===== src/rtl/apb_arb_pkg.sv =====
// Shared types for the APB request arbiter: FSM states and the
// latched command bundle.
package apb_arb_pkg;

    // Upper bounds on the parameterised widths carried in cmd_t.
    localparam int MaxAddrW = 64;
    localparam int MaxDataW = 64;
    localparam int MaxProtW = 8;
    localparam int MaxIdxW  = 8;

    typedef enum logic [1:0] {
        IDLE   = 2'd0,
        SETUP  = 2'd1,
        ACCESS = 2'd2
    } state_e;

    typedef struct packed {
        logic [MaxAddrW-1:0] addr;
        logic [MaxDataW-1:0] wData;
        logic [MaxProtW-1:0] prot;
        logic                write;
        logic [MaxIdxW-1:0]  grant;
    } cmd_t;

endpackage


===== src/rtl/apb_request_arbiter_rr_arbiter.sv =====
// Round-robin arbiter: searches from the pointer upward with wrap and
// advances the pointer past the winner whenever a grant is taken.
module rr_arbiter #(
    parameter int N    = 2,
    parameter int IdxW = (N > 1) ? $clog2(N) : 1
) (
    input  logic            clk,
    input  logic            reset,
    input  logic [N-1:0]    req,
    input  logic            update,
    output logic [N-1:0]    grant,
    output logic [IdxW-1:0] grant_idx,
    output logic [IdxW-1:0] ptr
);

    // Lowest requester overall, then overridden by lowest at/above ptr.
    always_comb begin
        grant_idx = '0;
        for (int i = N - 1; i >= 0; i--) begin
            if (req[i]) grant_idx = IdxW'(i);
        end
        for (int i = N - 1; i >= 0; i--) begin
            if (req[i] && (i >= int'(ptr))) grant_idx = IdxW'(i);
        end
    end

    always_comb begin
        grant = '0;
        if (|req) grant[grant_idx] = 1'b1;
    end

    always_ff @(posedge clk or posedge reset) begin
        if (reset) begin
            ptr <= '0;
        end else if (update && (|req)) begin
            if (grant_idx == IdxW'(N - 1)) ptr <= '0;
            else                           ptr <= grant_idx + 1'b1;
        end
    end

endmodule


===== src/rtl/apb_request_arbiter.sv =====
// Shares one APB bridge port among ReqNum requesters: round-robin grant,
// address decode to selector lanes, SETUP/ACCESS sequencing and timeout.
module apb_request_arbiter
    import apb_arb_pkg::*;
#(
    parameter int ReqNum        = 2,
    parameter int AddrWidth     = 32,
    parameter int DataWidth     = 32,
    parameter int ProtWidth     = 4,
    parameter int PrphNum       = 4,
    parameter int RegionBits    = 12,
    parameter int TimeoutCycles = 256
) (
    input  logic                                clk,
    input  logic                                reset,
    input  logic [ReqNum-1:0]                   reqValid,
    input  logic [ReqNum-1:0][AddrWidth-1:0]    reqAddr,
    input  logic [ReqNum-1:0]                   reqWrite,
    input  logic [ReqNum-1:0][DataWidth-1:0]    reqWData,
    input  logic [ReqNum-1:0][ProtWidth-1:0]    reqProt,
    output logic [ReqNum-1:0]                   reqReady,
    output logic [ReqNum-1:0]                   rspValid,
    output logic [DataWidth-1:0]                rspData,
    output logic                                rspErr,
    output logic [PrphNum-1:0]                  selectors,
    output logic [AddrWidth-1:0]                addr,
    output logic [ProtWidth-1:0]                prot,
    output logic                                write,
    output logic [DataWidth-1:0]                wData,
    output logic                                sel,
    output logic                                enable,
    input  logic                                ready,
    input  logic [DataWidth-1:0]                rData,
    input  logic                                subErr
);

    localparam int IdxW = (ReqNum > 1) ? $clog2(ReqNum) : 1;
    localparam int CntW = (TimeoutCycles > 1) ? $clog2(TimeoutCycles) : 1;
    localparam int TLim = (TimeoutCycles > 0) ? TimeoutCycles - 1 : 0;
    localparam logic [CntW-1:0]    TLimV   = CntW'(TLim);
    localparam logic [PrphNum-1:0] PrphOne = PrphNum'(1);
    localparam logic [ReqNum-1:0]  ReqOne  = ReqNum'(1);

    state_e              state;
    cmd_t                cmd;
    cmd_t                next_cmd;
    logic [CntW-1:0]     cnt;
    logic [ReqNum-1:0]   grant;
    logic [IdxW-1:0]     gidx;
    logic [IdxW-1:0]     ptr;
    logic                in_idle;
    logic [AddrWidth-1:0] win_addr;
    logic [AddrWidth-1:0] idx;
    logic                dec_ok;
    logic [PrphNum-1:0]  sel_hot;
    logic [ReqNum-1:0]   rsp_hot;
    logic                tmo;
    logic                unused_cmd;

    assign in_idle = (state == IDLE);

    rr_arbiter #(
        .N    (ReqNum),
        .IdxW (IdxW)
    ) u_rr (
        .clk       (clk),
        .reset     (reset),
        .req       (reqValid),
        .update    (in_idle),
        .grant     (grant),
        .grant_idx (gidx),
        .ptr       (ptr)
    );

    assign reqReady = in_idle ? grant : '0;

    assign win_addr = reqAddr[gidx];
    assign idx      = win_addr >> RegionBits;
    assign dec_ok   = (idx < AddrWidth'(PrphNum));
    assign sel_hot  = PrphOne << idx;

    always_comb begin
        next_cmd = '0;
        next_cmd.addr[AddrWidth-1:0]  = win_addr;
        next_cmd.wData[DataWidth-1:0] = reqWData[gidx];
        next_cmd.prot[ProtWidth-1:0]  = reqProt[gidx];
        next_cmd.write                = reqWrite[gidx];
        next_cmd.grant[IdxW-1:0]      = gidx;
    end

    // The latched command doubles as the held APB address/data/prot/dir.
    assign addr  = cmd.addr[AddrWidth-1:0];
    assign wData = cmd.wData[DataWidth-1:0];
    assign prot  = cmd.prot[ProtWidth-1:0];
    assign write = cmd.write;

    assign rsp_hot    = ReqOne << cmd.grant[IdxW-1:0];
    assign tmo        = (TimeoutCycles != 0) && (cnt == TLimV);
    assign unused_cmd = ^{cmd, ptr};

    always_ff @(posedge clk or posedge reset) begin
        if (reset) begin
            state     <= IDLE;
            cmd       <= '0;
            cnt       <= '0;
            sel       <= 1'b0;
            enable    <= 1'b0;
            selectors <= '0;
            rspValid  <= '0;
            rspErr    <= 1'b0;
            rspData   <= '0;
        end else begin
            rspValid <= '0;
            rspErr   <= 1'b0;
            rspData  <= '0;
            unique case (state)
                IDLE: begin
                    if (|reqValid) begin
                        if (dec_ok) begin
                            cmd       <= next_cmd;
                            state     <= SETUP;
                            sel       <= 1'b1;
                            selectors <= sel_hot;
                        end else begin
                            // Decode miss: answer at once, bus stays quiet.
                            rspValid <= grant;
                            rspErr   <= 1'b1;
                        end
                    end
                end
                SETUP: begin
                    state  <= ACCESS;
                    enable <= 1'b1;
                    cnt    <= '0;
                end
                ACCESS: begin
                    if (ready || tmo) begin
                        state     <= IDLE;
                        sel       <= 1'b0;
                        enable    <= 1'b0;
                        selectors <= '0;
                        rspValid  <= rsp_hot;
                        rspErr    <= ready ? subErr : 1'b1;
                        if (ready && !cmd.write) rspData <= rData;
                    end else begin
                        cnt <= cnt + 1'b1;
                    end
                end
                default: state <= IDLE;
            endcase
        end
    end

endmodule

===== config.mk =====
export PLATFORM = asap7
export DESIGN_NAME = apb_request_arbiter
export DESIGN_NICKNAME = d
export VERILOG_FILES = /design/src/rtl/apb_arb_pkg.sv /design/src/rtl/apb_request_arbiter_rr_arbiter.sv /design/src/rtl/apb_request_arbiter.sv
export SDC_FILE = /design/constraint.sdc
export NUM_CORES = 1
export LEC_CHECK = 0
export BUFFER_PORTS_ARGS = -buffer_cell BUFx2_ASAP7_75t_R
export CORE_MARGIN = 0.75
export CORE_UTILIZATION = 35
export CORNER = WC
export CTS_CLUSTER_DIAMETER = 15
export CTS_CLUSTER_SIZE = 8
export DETAILED_ROUTE_END_ITERATION = 10
export REMOVE_ABC_BUFFERS = 1
export SETUP_SLACK_MARGIN = 10.0
export SLEW_MARGIN = 10
export SYNTH_ARGS = -nofsm -noshare
export SYNTH_HDL_FRONTEND = slang
export SYNTH_HIERARCHICAL = 1
export SYNTH_MINIMUM_KEEP_SIZE = 0
export SYNTH_SLANG_ARGS = --single-unit

===== constraint.sdc =====
# times in ps, capacitances in fF
create_clock -name clk -period 719 [get_ports clk]
set_clock_uncertainty 5 [all_clocks]
set_input_delay 143.8 -clock clk [delete_from_list [all_inputs] [get_ports clk]]
set_output_delay 143.8 -clock clk [all_outputs]
set_load 0.5 [all_outputs]

==> qor.yml, run 1 <==
max-cap-violations: 0
cp.required_ps: 805
root_buffer: "BUFx4"
drive_gt1_share_pct: 49.1
slew_violations: 0
hold_violations: 0
initial_utilization_pct: 35.2
areaGrowthSynthToFinish_pct: 30.3
grt_util_all_layers_pct: 8.27
critical_path_class: "reg -> reg"
cts_buffers: 17
clock_path_buffers: 2
drt_iter0_drc: 148
dieWidth_um: 17.8
switching_share_pct: 33.1
vias: 6890
routed_wl_mm: 2.14
ctsResizeCount: 0
tns_ps: 0
syn_area_um2: 92.6
startpoint_type: "flop"
p_leak_nw: 1410
yosysWarnings: 33
cp.arrival_ps: 678
die-area_um2: 316
dieHeight_um: 17.8
power_w: 0.000299
critPathLaunch: "u_rr/ptr$_DFFE_PP0P_"
yosysUniqueCellTypes: 31
endpoint: "wData[6]$_DFFE_PP0P_"
max_slew_margin_pct: 29.7
mostFrequentLayoutCell: "BUFx2"
p_int_w: 0.000199
dpl.hpwl_mm: 1.63
grt_first_pass_wirelength_mm: 3.35
pwr-share-seq_pct: 30.2
irDropWorstVdd_v: 0.00145
clkTransAtPathRegs_ps: 24
crit_path_max_fanout: 52
ys_ff_latch: 122
post-place-ws_ps: 61.1
syn_inst: 696
setup_ws_ps: 127
dr.pass1.iters: 4
ys_seq_area_share_pct: 49.9
core_area_um2: 263
grt_pass1_vias: 6714
antennaDiodeCount: 0
combinationalPowerShare_pct: 14.0
drc_errors: 0
cts_sinks: 122
clockPowerShare_pct: 55.8
cts_setup_buffers: 0
finalCritPeriodShare_pct: 82.4
placed_cell_area_um2: 115
power_density_nw_per_um2: 2480
r2r_cells: 8
clock_latency_ps: 124
vias_per_cell: 5.95
fin_area_um2: 121
grt_max_degree: 56
rsz0062_at_grt: "false"
worst_slew_pin_slew_ps: 225
port_buffers: 287
crit-reg2reg-launch: "u_rr/ptr$_DFFE_PP0P_"
fmaxAchievable_ghz: 1.69
r2r_setup_slack_ps: 127
period_minus_slack_ps: 592
num_rows: 60
avgSynthCellArea_um2: 0.133
hold_buffers: 0
final_cell_mix: "BUFx2, DFFASRHQNx1, TIEHIx1"
endpoint_kind: "flop"
routedWlPerCell_um: 1.85
status: "completed"
timing.rr.end: "wData[6]$_DFFE_PP0P_"
ios: 288
setup_violations: 0
p_switching_w: 0.0000991
nNetsFinal: 1201
cts_tree: "done"
antenna_left: 0
overflow: 0
hp-class: "in -> async"
globalplace.congestion: 0.538
htreeDepth: 4
synth_stat cells:
cell	n	share of area, %
DFFASRHQNx1	122	50
INVx1	120	5.7
AND2x2	106	10
BUFx2	94	7.4
OA21x2	62	6.8
AO21x1	56	5.3
OR3x1	54	5.1
NAND2x1	10	0.94
BUFx6f	9	1.4
AND3x1	7	0.66
AO32x1	6	0.76
OR4x1	6	0.66
OR5x1	6	0.76
AOI21x1	5	0.63
BUFx3	5	0.47
OAI21x1	5	0.63
OR2x2	4	0.38
NOR2x1	3	0.28
INVx2	2	0.13
NAND3x1	2	0.35
TIEHIx1	2	0.094
AND4x1	1	0.11
AND5x1	1	0.13
AO21x2	1	0.11
AO221x1	1	0.16
AOI211x1	1	0.19
AOI221x1	1	0.22
BUFx12f	1	0.28
INVx4	1	0.094
OAI22x1	1	0.16
XNOR2x2	1	0.17
logic make-up (layout without fill, tap and decap cells):
family                    Yosys count  count (layout)  share of synthesized area [%]
AOI/OAI and AO/OA                 139             139                           15.0
DFF                               122             122                           49.9
xor gates and xnor gates            1               1                          0.173
and+or+nand+nor                   200             200                           19.4
other                               2             122                         0.0944
buffers and inverters             232             454                           15.5
worst min-delay path by stage:
stage                                 endpoint  slack [ps]  cells after the start
after floorplan             enable$_DFFE_PP0P_          76                      1
after global placement      enable$_DFFE_PP0P_          80                      1
after detailed placement    enable$_DFFE_PP0P_          79                      1
after CTS                 u_rr/ptr$_DFFE_PP0P_          19                      2
after global routing      u_rr/ptr$_DFFE_PP0P_          16                      2
final                     u_rr/ptr$_DFFE_PP0P_          22                      2
sequential cells by signal (all words and copies together) (netlist names):
name and cells:
rspData 32, wData 32, state 2, cmd 1, sel 1, u_rr/ptr 1, prot 4, addr 32
rspErr 1, write 1, selectors 4, cnt 8, enable 1, rspValid 2
stage by stage:
| stage | hold WS [ps] | std cells | utilization [%] |
|---|---|---|---|
| 2_1_floorplan | 75.9 | 707 | - |
| 3_3_place_gp | 79.7 | 1126 | 43.5 |
| 3_5_place_dp | 79.4 | 1126 | 43.5 |
| 4_1_cts | 18.6 | 1158 | 45.8 |
| 5_1_grt | 16.0 | 1158 | 45.8 |
| 6_report | 22.4 | 1158 | 45.8 |
worst max-delay path, cell delays in order, from the launching register on:
cell and delay (ps):
DFFASRHQNx1 108, AOI21x1 48, BUFx6f 46, OR4x1 53, OA21x2 31, AOI221x1 65, NAND3x1 41, INVx4 71
OA21x2 62
power by group through the flow:
stage	combinational, W	clock, W	sequential [W]
5_1_grt	0.0000447	0.000175	0.0000903
6_report	0.0000420	0.000167	0.0000903
4_1_cts	0.0000422	0.000170	0.0000903
3_3_place_gp	0.0000420	0	0.0000925
3_5_place_dp	0.0000421	0	0.0000925
2_1_floorplan	0.0000245	0	0.0000925
layout make-up:
type	instances	area [µm²]
fillers	1492	143
flip-flops and latches	122	46.2
multi-input cells	340	32.0
repair buffers	299	22.0
inverters	123	5.51
tie cells	122	5.34
well taps	120	3.50
clock buffers	17	3.37
clock inverters	15	2.70
metal layers:
layer	GRT usage [%]	routed length (µm)
M2	18.3	820
M3	15.3	946
M4	4.03	241
M5	3.37	131
M6	0	0
M7	0	0
Note: power is estimated with default switching activity, not from simulation.
==> inputs of run 2 (changes only) <==
--- a/config.mk
+++ b/config.mk
@@ -5,6 +5,7 @@
 export SDC_FILE = /design/constraint.sdc
 export NUM_CORES = 1
 export LEC_CHECK = 0
+export ABC_AREA = 1
 export BUFFER_PORTS_ARGS = -buffer_cell BUFx2_ASAP7_75t_R
 export CORE_MARGIN = 0.75
 export CORE_UTILIZATION = 35
==> constraint.sdc (replaced) <==
# times in ps, capacitances in fF
create_clock -name clk -period 505 [get_ports clk]
set_clock_uncertainty 5 [all_clocks]
set_input_delay 101 -clock clk [delete_from_list [all_inputs] [get_ports clk]]
set_output_delay 101 -clock clk [all_outputs]
set_load 0.5 [all_outputs]
==> qor.yml, run 2 <==
status: "finished, violations left"
violations: "negative setup slack"
p_switching_w: 0.000150  # +51%
drc_errors: 0  # unchanged
worst_slew_pin_slew_ps: 202  # -23.1 ps
post-place-ws_ps: -87.6  # -149 ps
final_cell_mix: "BUFx2, INVx1, DFFASRHQNx1, TIEHIx1, OAI21x1"
grt_util_all_layers_pct: 8.36  # +0.087 points
clockPowerShare_pct: 47.5  # -8.3 points
dpl.hpwl_mm: 1.94  # +19%
yosys-top-cells-area: "DFFASRHQNx1, OAI21x1, NAND3x1, BUFx2, INVx1"
crit_path_max_fanout: 10  # -81%
clkTransAtPathRegs_ps: 24  # about the same
dr.pass1.iters: 4  # unchanged
drt_iter0_drc: 173  # +17%
p_int_w: 0.000335  # +69%
cp.arrival_ps: 627  # -51 ps
yosysUniqueCellTypes: 27  # -13%
htreeDepth: 4  # unchanged
ys_seq_area_share_pct: 43.4  # -6.6 points
clock_latency_ps: 122  # -2 ps
syn_area_um2: 107  # +15%
dieHeight_um: 19.0  # +6.7%
root_buffer: "BUFx4"
p_leak_nw: 1700  # +21%
switching_share_pct: 30.8  # -2.3 points
yosysMostFrequentCell: "INVx1"
ys_ff_latch: 122  # unchanged
synthFlopType: "DFFASRHQNx1"
dieWidth_um: 19.0  # +6.7%
nNetsFinal: 1406  # +17%
fin_area_um2: 145  # +20%
mostFrequentLayoutCell: "BUFx2"
irDropWorstVdd_v: 0.00143  # -1.3%
yosys-top-cells-count: "INVx1, DFFASRHQNx1, BUFx2"
vias: 7861  # +14%
clock_path_buffers: 2  # unchanged
fmaxAchievable_ghz: 1.83  # +8.4%
hp-class: "in -> async"
grt_pass1_vias: 7846  # +17%
yosysTopAreaCell: "DFFASRHQNx1"
rsz0062_at_grt: "true"
avgSynthCellArea_um2: 0.134  # +0.78%
crit_chain: "AOI21x1, BUFx6f, BUFx6f, NAND2x2, OAI21x1, NOR2x1, NAND2x2, NOR2x1, NAND2x2, NOR2x2, NAND2x2, INVx5, BUFx6f, OAI21x1"
placed_cell_area_um2: 134  # +17%
die-area_um2: 359  # +14%
max-cap-violations: 0  # unchanged
routed_wl_mm: 2.43  # +13%
tns_ps: -2746  # -2746 ps
routedWlPerCell_um: 1.77  # -4.2%
synthArstFlopShare_pct: 100  # unchanged
combinationalPowerShare_pct: 19.6  # +5.6 points
slew_violations: 0  # unchanged
antennaDiodeCount: 0  # unchanged
port_buffers: 287  # unchanged
antenna_left: 0  # unchanged
cp.required_ps: 586  # -219 ps
grt_max_degree: 52  # -7.1%
startpoint_type: "flop"
synth_top_area_share_pct: 43.4  # -6.6 points
stdcell_count: 1371  # +18%
cp_slowest_cell: "DFFASRHQNx1"
hold_violations: 0  # unchanged
num_rows: 64  # +6.7%
vias_per_cell: 5.73  # -3.6%
syn_inst: 795  # +14%
ios: 288  # unchanged
cpPeakStageDelay_ps: 99  # -9 ps
critical_path_class: "reg -> reg"
core_area_um2: 301  # +14%
initial_utilization_pct: 35.4  # +0.20 points
cts_tree: "done"
dp_cells: 1290  # +15%
r2r_cells: 14  # +6
pwr-share-seq_pct: 32.9  # +2.7 points
setup_ws_ps: -41.2  # -168 ps
endpoint_kind: "flop"
cts_buffers: 17  # unchanged
max_slew_margin_pct: 36.9  # +7.2 points
period_minus_slack_ps: 546  # -45.9 ps
fin_util_pct: 48.2  # +2.4 points
drive_gt1_share_pct: 43.3  # -5.9 points
finalCritPeriodShare_pct: 108  # +26 points
power_density_nw_per_um2: 3350  # +35%
areaGrowthSynthToFinish_pct: 36.2
overflow: 0  # unchanged
cts_sinks: 122  # unchanged
grt_first_pass_wirelength_mm: 3.87  # +16%
yosysWarnings: 33  # unchanged
crit_top_cell: "NAND2x2"
globalplace.congestion: 0.546  # +1.6%
setup_violations: 78  # +78
==> run 2: logic make-up (layout without fill, tap and decap cells) <==
family,count (synthesis),after routing,share of synthesized area [%]
buffers and inverters,265,593,14.9
and+or+nand+nor,250,250,25.7
other,2,122,0.0820
AOI/OAI and AO/OA,153,153,15.5
DFF,122,122,43.4
xor gates and xnor gates,3,3,0.451
==> run 2: layout make-up <==
type	count	area, µm²
multi-input combinational	406	45.2
fill	1660	156
sequential	122	46.2
timing repair buffer	404	32.9
inverter	157	7.04
clock inverter	12	1.12
tie	122	5.34
tap	128	3.73
clock buffer	20	3.72
==> run 2: routing by layer <==
metal / up-vias / routed length, µm / part of all wire, % / GRT usage (%)
M2: 4098 / 885 / 36 / 17.6
M1: 3142 / - / - / -
M4: 186 / 229 / 9.4 / 3.45
M5: 0 / 157 / 6.5 / 3.47
M6: 0 / 0 / 0 / 0
M7: - / 0 / 0 / 0
M3: 435 / 1150 / 48 / 16.5
==> run 2: worst max-delay path, delay by kind of cell (launching register included) <==
| family | cells | cell delay, ps |
|---|---|---|
| AO/OA/AOI/OAI | 3 | 72 |
| flip-flops | 1 | 99 |
| buffers and inverters | 4 | 151 |
| AND/OR/NAND/NOR | 7 | 176 |
==> run 2: timing repair <==
item,in CTS,in global routing
resized for setup,9,46
hold endpoints to repair,33,1
hold buffers,33,1
cloned,0,1
endpoints found under the setup margin,81,81
setup buffers,3,11
pin swaps,3,13
==> run 2: final timing paths <==
path	end	from	slack [ps]
max	wData[29]$_DFFE_PP0P_	u_rr/ptr$_DFFE_PP0P_	-41
min	u_rr/ptr$_DFFE_PP0P_	reset	6
max reg2reg	wData[29]$_DFFE_PP0P_	u_rr/ptr$_DFFE_PP0P_	-41
min reg2reg	wData[1]$_DFFE_PP0P_	wData[1]$_DFFE_PP0P_	76
max in group asynchronous	wData[23]$_DFFE_PP0P_	reset	287
min in group clk	rspData[26]$_DFF_PP0_	rData[26]	23
==> run 2: metrics by stage <==
stage	hold WS [ps]	power [W]
5_1_grt	0.558	0.000504
6_report	6.39	0.000487
2_1_floorplan	73.9	0.000219
3_5_place_dp	77.5	0.000248
3_3_place_gp	77.2	0.000248
4_1_cts	1.75	0.000484
==> run 2: power by group through the flow <==
stage                     Clock (W)  Combinational, W  Sequential [W]
final                      0.000231         0.0000956        0.000160
after global routing       0.000243          0.000101        0.000160
after CTS                  0.000235         0.0000889        0.000160
after detailed placement          0         0.0000843        0.000164
after global placement            0         0.0000841        0.000164
after floorplan                   0         0.0000538        0.000165
==> inputs of run 3 (changes only) <==
--- a/config.mk
+++ b/config.mk
@@ -5,7 +5,7 @@
 export SDC_FILE = /design/constraint.sdc
 export NUM_CORES = 1
 export LEC_CHECK = 0
-export ABC_AREA = 1
+export ABC_AREA = 0
 export BUFFER_PORTS_ARGS = -buffer_cell BUFx2_ASAP7_75t_R
 export CORE_MARGIN = 0.75
 export CORE_UTILIZATION = 35
@@ -13,6 +13,7 @@
 export CTS_CLUSTER_DIAMETER = 15
 export CTS_CLUSTER_SIZE = 8
 export DETAILED_ROUTE_END_ITERATION = 10
+export PLACE_DENSITY_LB_ADDON = 0.25
 export REMOVE_ABC_BUFFERS = 1
 export SETUP_SLACK_MARGIN = 10.0
 export SLEW_MARGIN = 10
==> qor.yml, run 3 (synthesis results as in run 1) <==
initial_utilization_pct: 35.2  # -0.20 points
cts_sinks: 122  # unchanged
p_int_w: 0.000296  # -12%
dieHeight_um: 17.8  # -6.3%
finalCritPeriodShare_pct: 95.0  # -13 points
endpoint_kind: "output pin"
power_density_nw_per_um2: 3450  # +2.9%
worst_slew_pin_slew_ps: 212  # +10.7 ps
port_buffers: 287  # unchanged
antenna_left: 0  # unchanged
routedWlPerCell_um: 1.79  # +1.4%
hold_violations: 0  # unchanged
p_switching_w: 0.000135  # -10%
areaGrowthSynthToFinish_pct: 35.4
final_cell_mix: "BUFx2, DFFASRHQNx1, TIEHIx1"
post-place-ws_ps: -36.5  # +51.1 ps
cp_slowest_cell: "DFFASRHQNx1"
vias_per_cell: 5.88  # +2.5%
hp-class: "in -> reg"
die-area_um2: 316  # -12%
path_delay_family: "flip-flops"
nFillCells: 1491  # -10%
hold_ws_ps: 16.5  # +10.1 ps
routed_wl_mm: 2.18  # -10%
num_rows: 60  # -6.3%
drt_iter0_drc: 120  # -31%
grt_first_pass_wirelength_mm: 3.40  # -12%
dieWidth_um: 17.8  # -6.3%
pwr-share-seq_pct: 29.6  # -3.3 points
crit_chain: "AOI21x1, BUFx3, AND3x1, BUFx3"
crit_path_max_fanout: 6  # -4
crit_top_cell: "BUFx3"
vias: 7141  # -9.2%
setup_violations: 0  # -100%
max_slew_margin_pct: 33.6  # -3.3 points
whs_path_depth: 3
combinationalPowerShare_pct: 15.2  # -4.4 points
cts_tree: "done"
clockPowerShare_pct: 55.3  # +7.8 points
period_minus_slack_ps: 480  # -66.6 ps
dp_cells: 1148  # -11%
overflow: 0  # unchanged
ios: 288  # unchanged
drive_gt1_share_pct: 51.9  # +8.6 points
dpl.hpwl_mm: 1.69  # -13%
cp.required_ps: 399  # -187 ps
globalplace.congestion: 0.547  # +0.11%
critical_path_class: "reg -> out"
worst-path-buf-inv: 2  # -2
setup_ws_ps: 25.4  # +66.6 ps
clock_latency_ps: 124  # +2 ps
r2r_cells: 8  # -6
stdcell_count: 1215  # -11%
core_area_um2: 263  # -13%
irDropWorstVdd_v: 0.00198  # +39%
grt_pass1_vias: 6931  # -12%
cp.arrival_ps: 374  # -254 ps
nNetsFinal: 1258  # -11%
cpPeakStageDelay_ps: 97  # -2 ps
grt_max_degree: 59  # +13%
p_leak_nw: 1520  # -11%
rsz0062_at_grt: "true"
clkTransAtPathRegs_ps: 23  # about the same
slew_violations: 0  # unchanged
status: "completed"
drc_errors: 0  # unchanged
root_buffer: "BUFx4"
htreeDepth: 4  # unchanged
switching_share_pct: 31.2  # +0.39 points
critical_path_depth: 4  # -10
dr.pass1.iters: 4  # unchanged
clock_path_buffers: 2  # unchanged
max-cap-violations: 0  # unchanged
grt_util_all_layers_pct: 8.38  # +0.023 points
startpoint_type: "flop"
antennaDiodeCount: 0  # unchanged
mostFrequentLayoutCell: "BUFx2"
cts_buffers: 17  # unchanged
fmaxAchievable_ghz: 2.08  # +14%
## run 3: path summary, 6_finish.rpt
path	slack [ps]	endpoint	start
min in group asynchronous	33	u_rr/ptr$_DFFE_PP0P_	reset
worst min register to register	81	enable$_DFFE_PP0P_	enable$_DFFE_PP0P_
worst min-delay path	16	addr[12]$_DFFE_PP0P_	reqAddr[12]
worst max register to register	29	selectors[0]$_DFFE_PP0P_	u_rr/ptr$_DFFE_PP0P_
max in group asynchronous	265	addr[14]$_DFFE_PP0P_	reset
worst max-delay path	25	reqReady[1]	u_rr/ptr$_DFFE_PP0P_
## run 3: area by class of cell
class	count	area, µm²	area share (%)
clock buffer	19	3.78	3.01
clock inverter	13	1.92	1.53
inverter	123	5.51	4.39
multi-input combinational	340	32.2	25.6
sequential	122	46.2	36.9
tap	120	3.50	2.79
tie	122	5.34	4.26
timing repair buffer	356	26.9	21.5
## run 3: worst min-delay path: stages
cell	delay (ps)
BUFx2	26
AOI21x1	26
AOI21x1	16
## run 3: power by group through the flow
stage / logic, W / registers (W) / clock network (W)
2_1_floorplan: 0.0000346 / 0.000132 / 0
3_3_place_gp: 0.0000618 / 0.000131 / 0
3_5_place_dp: 0.0000620 / 0.000131 / 0
4_1_cts: 0.0000655 / 0.000128 / 0.000243
5_1_grt: 0.0000695 / 0.000128 / 0.000252
6_report: 0.0000656 / 0.000128 / 0.000239
## run 3: through the flow
step,util (%),power [W],cell area (µm²),setup TNS [ps]
global route,47.6,0.000449,125,0
floorplan,-,0.000166,89.0,-53460
global placement,44.3,0.000193,117,-1163
detailed placement,44.3,0.000193,117,-1503
CTS,47.4,0.000437,125,0
finish,47.6,0.000433,125,0
## run 3: routing by layer
layer	up-vias	wire length (µm)	GRT usage, %
M1	2770	-	-
M2	3718	813	18.3
M3	468	984	15.8
M4	185	238	3.84
M5	0	144	3.53
M6	0	0	0
M7	-	0	0
## run 3: repair_timing
action | 4_1_cts | 5_1_grt
setup endpoints to repair | 18 | 58
pin swaps | 0 | 3
resized for setup | 1 | 9
hold buffers | 33 | 1
endpoints found under the hold margin | 33 | 1
setup buffers | 0 | 1
